==> config.mk <==
export PLATFORM = ihp-sg13g2
export DESIGN_NAME = sub_result_display_flat
export DESIGN_NICKNAME = d
export VERILOG_FILES = /design/src/rtl/seg7_pkg.sv /design/src/rtl/sub_result_display_if.sv /design/src/rtl/seg7_decoder.sv /design/src/rtl/sub_result_display.sv /design/src/flat_wrapper.sv
export SDC_FILE = /design/constraint.sdc
export NUM_CORES = 1
export LEC_CHECK = 0
export BUFFER_PORTS_ARGS = -buffer_cell sg13g2_buf_2
export CAP_MARGIN = 20
export CELL_PAD_IN_SITES_DETAIL_PLACEMENT = 2
export CELL_PAD_IN_SITES_GLOBAL_PLACEMENT = 2
export CORE_ASPECT_RATIO = 1.25
export CORE_MARGIN = 20
export CORE_UTILIZATION = 26
export DETAILED_ROUTE_END_ITERATION = 6
export PLACE_DENSITY_LB_ADDON = 0.15
export SYNTH_ARGS = -nofsm -noshare
export SYNTH_HDL_FRONTEND = slang
export SYNTH_SLANG_ARGS = --single-unit
==> constraint.sdc <==
create_clock -name clk -period 1.2 [get_ports clk]
set_input_delay 0.12 -clock clk [delete_from_list [all_inputs] [get_ports clk]]
set_output_delay 0.12 -clock clk [all_outputs]
set_load 0.03 [all_outputs]
==> src/rtl/seg7_pkg.sv <==
// Shared 7-segment definitions: scan states, active-low glyph constants and
// the decimal glyph lookup used by every display block on the board.
package seg7_pkg;

  typedef enum logic [1:0] {
    ONES = 2'd0,
    TENS = 2'd1,
    SIGN = 2'd2
  } scan_state_e;

  localparam logic [6:0] SEG_BLANK = 7'b1111111;
  localparam logic [6:0] SEG_MINUS = 7'b0111111;
  localparam logic [2:0] AN_OFF    = 3'b111;

  // Active-low {g,f,e,d,c,b,a}; anything above 9 renders blank.
  function automatic logic [6:0] digit_glyph(input logic [3:0] d);
    logic [6:0] g;
    case (d)
      4'd0:    g = 7'b1000000;
      4'd1:    g = 7'b1111001;
      4'd2:    g = 7'b0100100;
      4'd3:    g = 7'b0110000;
      4'd4:    g = 7'b0011001;
      4'd5:    g = 7'b0010010;
      4'd6:    g = 7'b0000010;
      4'd7:    g = 7'b1111000;
      4'd8:    g = 7'b0000000;
      4'd9:    g = 7'b0010000;
      default: g = SEG_BLANK;
    endcase
    return g;
  endfunction

endpackage

==> src/rtl/sub_result_display_if.sv <==
// Capture/display bundle between the subtractor side and the display stage.
interface sub_result_display_if;
  logic [4:0] d_in;
  logic       d_valid;
  logic [6:0] seg;
  logic [2:0] an;
  logic       neg;
  logic [4:0] result_q;

  modport master (output d_in, d_valid, input seg, an, neg, result_q);
  modport slave  (input d_in, d_valid, output seg, an, neg, result_q);
endinterface

==> src/rtl/seg7_decoder.sv <==
// Combinational 4-bit digit to active-low 7-segment glyph with blanking.
module seg7_decoder
  import seg7_pkg::*;
(
  input  logic [3:0] i_digit,
  input  logic       i_blank,
  output logic [6:0] o_seg
);

  assign o_seg = i_blank ? SEG_BLANK : digit_glyph(i_digit);

endmodule

==> src/rtl/sub_result_display.sv <==
// Captures the 5-bit subtractor result, converts it to sign-magnitude decimal
// and scans it across three multiplexed 7-segment digits (sign, tens, ones).
module sub_result_display
  import seg7_pkg::*;
#(
  parameter int SCAN_DIV       = 50000,
  parameter bit SEG_ACTIVE_LOW = 1'b1
) (
  input logic clk,
  input logic rst,
  sub_result_display_if.slave bus
);

  localparam int                CNT_W    = $clog2(SCAN_DIV);
  localparam logic [CNT_W-1:0]  CNT_LAST = CNT_W'(SCAN_DIV - 1);
  localparam logic [6:0]        SEG_INV  = SEG_ACTIVE_LOW ? 7'h00 : 7'h7F;
  localparam logic [2:0]        AN_INV   = SEG_ACTIVE_LOW ? 3'b000 : 3'b111;

  logic [4:0]       r_result_p0;
  logic             r_neg_p1;
  logic [4:0]       r_mag_p1;
  logic [4:0]       w_mag;
  logic             w_tens;
  logic [3:0]       w_ones;
  scan_state_e      r_state, w_state_nxt;
  logic [CNT_W-1:0] r_cnt, w_cnt_nxt;
  logic [3:0]       w_digit;
  logic             w_blank;
  logic [6:0]       w_dec_seg;
  logic [6:0]       w_seg_al;
  logic [2:0]       w_an_al;
  logic [6:0]       r_seg_p2;
  logic [2:0]       r_an_p2;

  // Stage p0: capture
  always_ff @(posedge clk) begin
    if (rst)               r_result_p0 <= '0;
    else if (bus.d_valid)  r_result_p0 <= bus.d_in;
  end

  // Stage p1: sign-magnitude; a borrow with a zero nibble deliberately yields 16
  assign w_mag = r_result_p0[4] ? (5'd16 - {1'b0, r_result_p0[3:0]})
                                : {1'b0, r_result_p0[3:0]};

  always_ff @(posedge clk) begin
    if (rst) begin
      r_neg_p1 <= 1'b0;
      r_mag_p1 <= '0;
    end else begin
      r_neg_p1 <= r_result_p0[4];
      r_mag_p1 <= w_mag;
    end
  end

  assign w_tens = (r_mag_p1 >= 5'd10);
  assign w_ones = w_tens ? 4'(r_mag_p1 - 5'd10) : r_mag_p1[3:0];

  always_ff @(posedge clk) begin
    if (rst) begin
      r_state <= ONES;
      r_cnt   <= '0;
    end else begin
      r_state <= w_state_nxt;
      r_cnt   <= w_cnt_nxt;
    end
  end

  always_comb begin
    w_state_nxt = r_state;
    w_cnt_nxt   = r_cnt + 1'b1;
    if (r_cnt == CNT_LAST) begin
      w_cnt_nxt = '0;
      case (r_state)
        ONES:    w_state_nxt = TENS;
        TENS:    w_state_nxt = SIGN;
        default: w_state_nxt = ONES;
      endcase
    end
  end

  seg7_decoder u_dec (
    .i_digit (w_digit),
    .i_blank (w_blank),
    .o_seg   (w_dec_seg)
  );

  // Digit content and enable for the slot currently being scanned
  always_comb begin
    w_digit  = w_ones;
    w_blank  = 1'b0;
    w_an_al  = 3'b110;
    w_seg_al = w_dec_seg;
    case (r_state)
      ONES: ;
      TENS: begin
        w_digit = 4'd1;
        w_blank = ~w_tens;
        w_an_al = 3'b101;
      end
      SIGN: begin
        w_an_al  = 3'b011;
        w_seg_al = r_neg_p1 ? SEG_MINUS : SEG_BLANK;
      end
      default: begin
        w_an_al  = AN_OFF;
        w_seg_al = SEG_BLANK;
      end
    endcase
  end

  // Stage p2: seg and an leave together from one register
  always_ff @(posedge clk) begin
    if (rst) begin
      r_seg_p2 <= SEG_BLANK ^ SEG_INV;
      r_an_p2  <= AN_OFF ^ AN_INV;
    end else begin
      r_seg_p2 <= w_seg_al ^ SEG_INV;
      r_an_p2  <= w_an_al ^ AN_INV;
    end
  end

  assign bus.seg      = r_seg_p2;
  assign bus.an       = r_an_p2;
  assign bus.neg      = r_neg_p1;
  assign bus.result_q = r_result_p0;

endmodule

==> src/flat_wrapper.sv <==
// flat-port wrapper written by rule: the top's interface ports become plain ports
module sub_result_display_flat import seg7_pkg::*;
#(
  parameter int SCAN_DIV       = 50000,
  parameter bit SEG_ACTIVE_LOW = 1'b1
)
  (clk, rst, bus_d_in, bus_d_valid, bus_seg, bus_an, bus_neg, bus_result_q);
  sub_result_display_if bus_i ();
  input logic clk;
  input logic rst;
  input wire logic [$bits(bus_i.d_in)-1:0] bus_d_in;
  input wire logic [$bits(bus_i.d_valid)-1:0] bus_d_valid;
  output wire logic [$bits(bus_i.seg)-1:0] bus_seg;
  output wire logic [$bits(bus_i.an)-1:0] bus_an;
  output wire logic [$bits(bus_i.neg)-1:0] bus_neg;
  output wire logic [$bits(bus_i.result_q)-1:0] bus_result_q;
  assign bus_i.d_in = bus_d_in;
  assign bus_i.d_valid = bus_d_valid;
  assign bus_seg = bus_i.seg;
  assign bus_an = bus_i.an;
  assign bus_neg = bus_i.neg;
  assign bus_result_q = bus_i.result_q;
  sub_result_display #(.SCAN_DIV(SCAN_DIV), .SEG_ACTIVE_LOW(SEG_ACTIVE_LOW)) u_core (.clk(clk), .rst(rst), .bus(bus_i));
endmodule
==> flow_summary.ini <==
[yosys]
ys_ff_latch = 39
syn_avg_cell_area_um2 = 17.0
yosys_most_used_dff = dfrbpq_1
yosysWarnings = 1
synth_cells = 212
synth.top_cell.area_share_pct = 53.1
synthMostInstantiatedCell = dfrbpq_1
synth_common_cells = dfrbpq_1 (39), nand2_1 (22), nor2_1 (20), nand2b_1 (14)
ys_seq_area_share_pct = 53.1
netlist_area_mm2 = 0.00360
synth.distinct_cells = 27
synth_top_cells_by_area = dfrbpq_1 (53%), nand2_1 (4.4%), nor2_1 (4.0%), xor2_1 (4.0%), xnor2_1 (3.6%)
yosys.area.top_type = dfrbpq_1

[sta]
setup_viol = 0
hold_viol = 0
setup_tns_ps = 0
clock_skew_ps = 4.44
period_minus_slack_ps = 1120
worstMarginPinSlew_ps = 324
whs_ps = 50.0
slew_headroom_pct = 87.1
fmax_mhz = 894
drv_slew = 0
drv_fanout = 0
rsz0062_at_grt = true
period_share_pct = 93.2

[grt]
gr-usage-metal4_pct = 0
grt_max_degree = 9
top_usage_layer = Metal2
antenna_found_initial = 0
grtUsagemetal3_pct = 5.77
grt_pass1_wl_um = 10400
grt_pass1_vias = 1651
grt.overflow.total = 0
use_metal2_pct = 10.2
grt_util_all_layers_pct = 3.85

[placed_design]
dp.cells = 280
gp_congestion = 0.507
port_buffers = 23
dp.final_hpwl_um = 4960

[drt]
drc_errors = 0
wl_metal2_um = 3670
vias = 1465
wirelength_um = 6370
wl_metal3_um = 2680
drtAntennaViolNets = 0
drtIter0Drc = 33
metal4_length_um = 17
dr.pass1.iters = 4
routed_via_density = 4.92
post_drt_wl_per_cell_um = 21.4

[layout]
layout.cells.non_filler = 298
diodes = 0
fin_util_pct = 31.9
n_fill_cell = 967
layout-drive-gt1-share_pct = 17.4
finalNetCount = 307
synthToLayoutAreaGrowth_pct = 19.3

[clocking]
clockBufferDepth = 2
cts_tree = done
clock-sinks = 39
clk_pin_slew_ps = 40
root_buffer = buf_4
cts_htree_levels = 3
clkLatencyLatePin_ps = 230
cts_buffers = 9

[die]
start_util_pct = 26.8
rows = 34
core_area_mm2 = 0.0134
dieHeight_um = 172
die_w_um = 145
dieArea_mm2 = 0.0249
taps = 0
num_io_pins = 24

[run_status]
status = complete, no violations

[setup_path]
start_kind = flip-flop
required_ps = 1320
critPathArrivalTime_ps = 1240
worstRegToRegCells = 7
endpoint_kind = flip-flop
crit_type = reg -> reg
worstPathMaxFanout = 4

[worst_hold_path]
hold_class = in -> reg
whs_path_depth = 2

[power_and_ir_drop]
p_sw_uw = 418
power_frac_clock_pct = 22.0
p_per_area_mw_per_mm2 = 594
total_power_mw = 2.55
p_leak_nw = 576
peakVddDrop_mv = 6.02
switching_share_pct = 16.4
p_int_mw = 2.13
p_comb_share_pct = 7.3
seqPwrFrac_pct = 70.7

[flow_run]
maxCapViolCount = 0
[critical path: stages, from the launching register on]
cell and delay, ps:
dfrbpq_1 190, nand4_1 120, buf_2 130, buf_1 80, or3_2 210, nor3_1 120
xnor2_1 120, nor2_2 40
[sequential cells by signal, summed over array words and instances (netlist names)]
signal               cells
u_core.r_cnt            16
u_core.r_state           2
u_core.bus.result_q      5
u_core.bus.neg           1
u_core.r_mag_p1          5
u_core.bus.seg           7
u_core.bus.an            3
[per-stage QoR]
step / cell area (µm²) / setup slack [ps]
after floorplan: 3870 / 7.79
after global placement: 4080 / 14.2
after detailed placement: 4080 / 13.3
after CTS: 4220 / -3.39
after global routing: 4290 / -41.7
final: 4290 / 81.9
[per-layer routing]
metal	up-vias	share of wire [%]
Metal1	861	-
Metal2	602	58
Metal3	2	42
Metal4	0	0.27
Metal5	-	0
[logic make-up after synthesis]
kind of cell / synth area share, %
compound gates: 6.86
xor+xnor: 7.67
buf+inv: 5.40
flops: 53.1
other cells: 0.202
simple gates: 26.8
[layout by cell type, fill, tap and decap left out, types with 10 or more instances in the layout]
cell      netlist  layout
tiehi           1      39
dfrbpq_1       39      38
buf_2           0      26
nand2_1        22      22
buf_1           8      22
nor2_1         20      20
nand2b_1       14      14
a21oi_1        13      13
o21ai_1        13      13
nand3_1        11      11
xor2_1         10      10
nor2_2         10      10
[area by class of cell]
class / instances / area (µm²) / share of cell area (%)
clock buffers: 9 / 131 / 3.04
tie cells: 39 / 283 / 6.59
inverters: 8 / 43.5 / 1.01
flip-flops and latches: 39 / 1910 / 44.5
clock inverters: 1 / 5.44 / 0.127
repair buffers: 49 / 419 / 9.76
multi-input cells: 153 / 1500 / 34.9
[power groups by stage]
stage	clock [mW]	sequential, mW	combinational (mW)
5_1_grt	0.645	1.81	0.209
3_3_place_gp	0	1.82	0.185
4_1_cts	0.591	1.80	0.187
3_5_place_dp	0	1.82	0.186
2_1_floorplan	0	1.85	0.108
6_report	0.562	1.80	0.186
[path summary, 6_finish.rpt]
check / from / endpoint / slack, ps
max: u_core.r_cnt[3]$_SDFF_PP0_ / u_core.r_cnt[11]$_SDFF_PP0_ / 80
min: rst / u_core.bus.result_q[4]$_SDFFE_PP0P_ / 50
max reg2reg: u_core.r_cnt[3]$_SDFF_PP0_ / u_core.r_cnt[11]$_SDFF_PP0_ / 80
min reg2reg: u_core.bus.neg$_SDFF_PP0_ / u_core.bus.seg[6]$_SDFF_PP1_ / 320
[what timing repair did]
action | in CTS | in global routing
hold buffers | 0 | 0
resized for setup | 1 | 3
setup buffers | 0 | 8
endpoints found under the setup margin | 1 | 11
pin swaps | 0 | 2
Note: power is estimated with default switching activity, not from simulation.
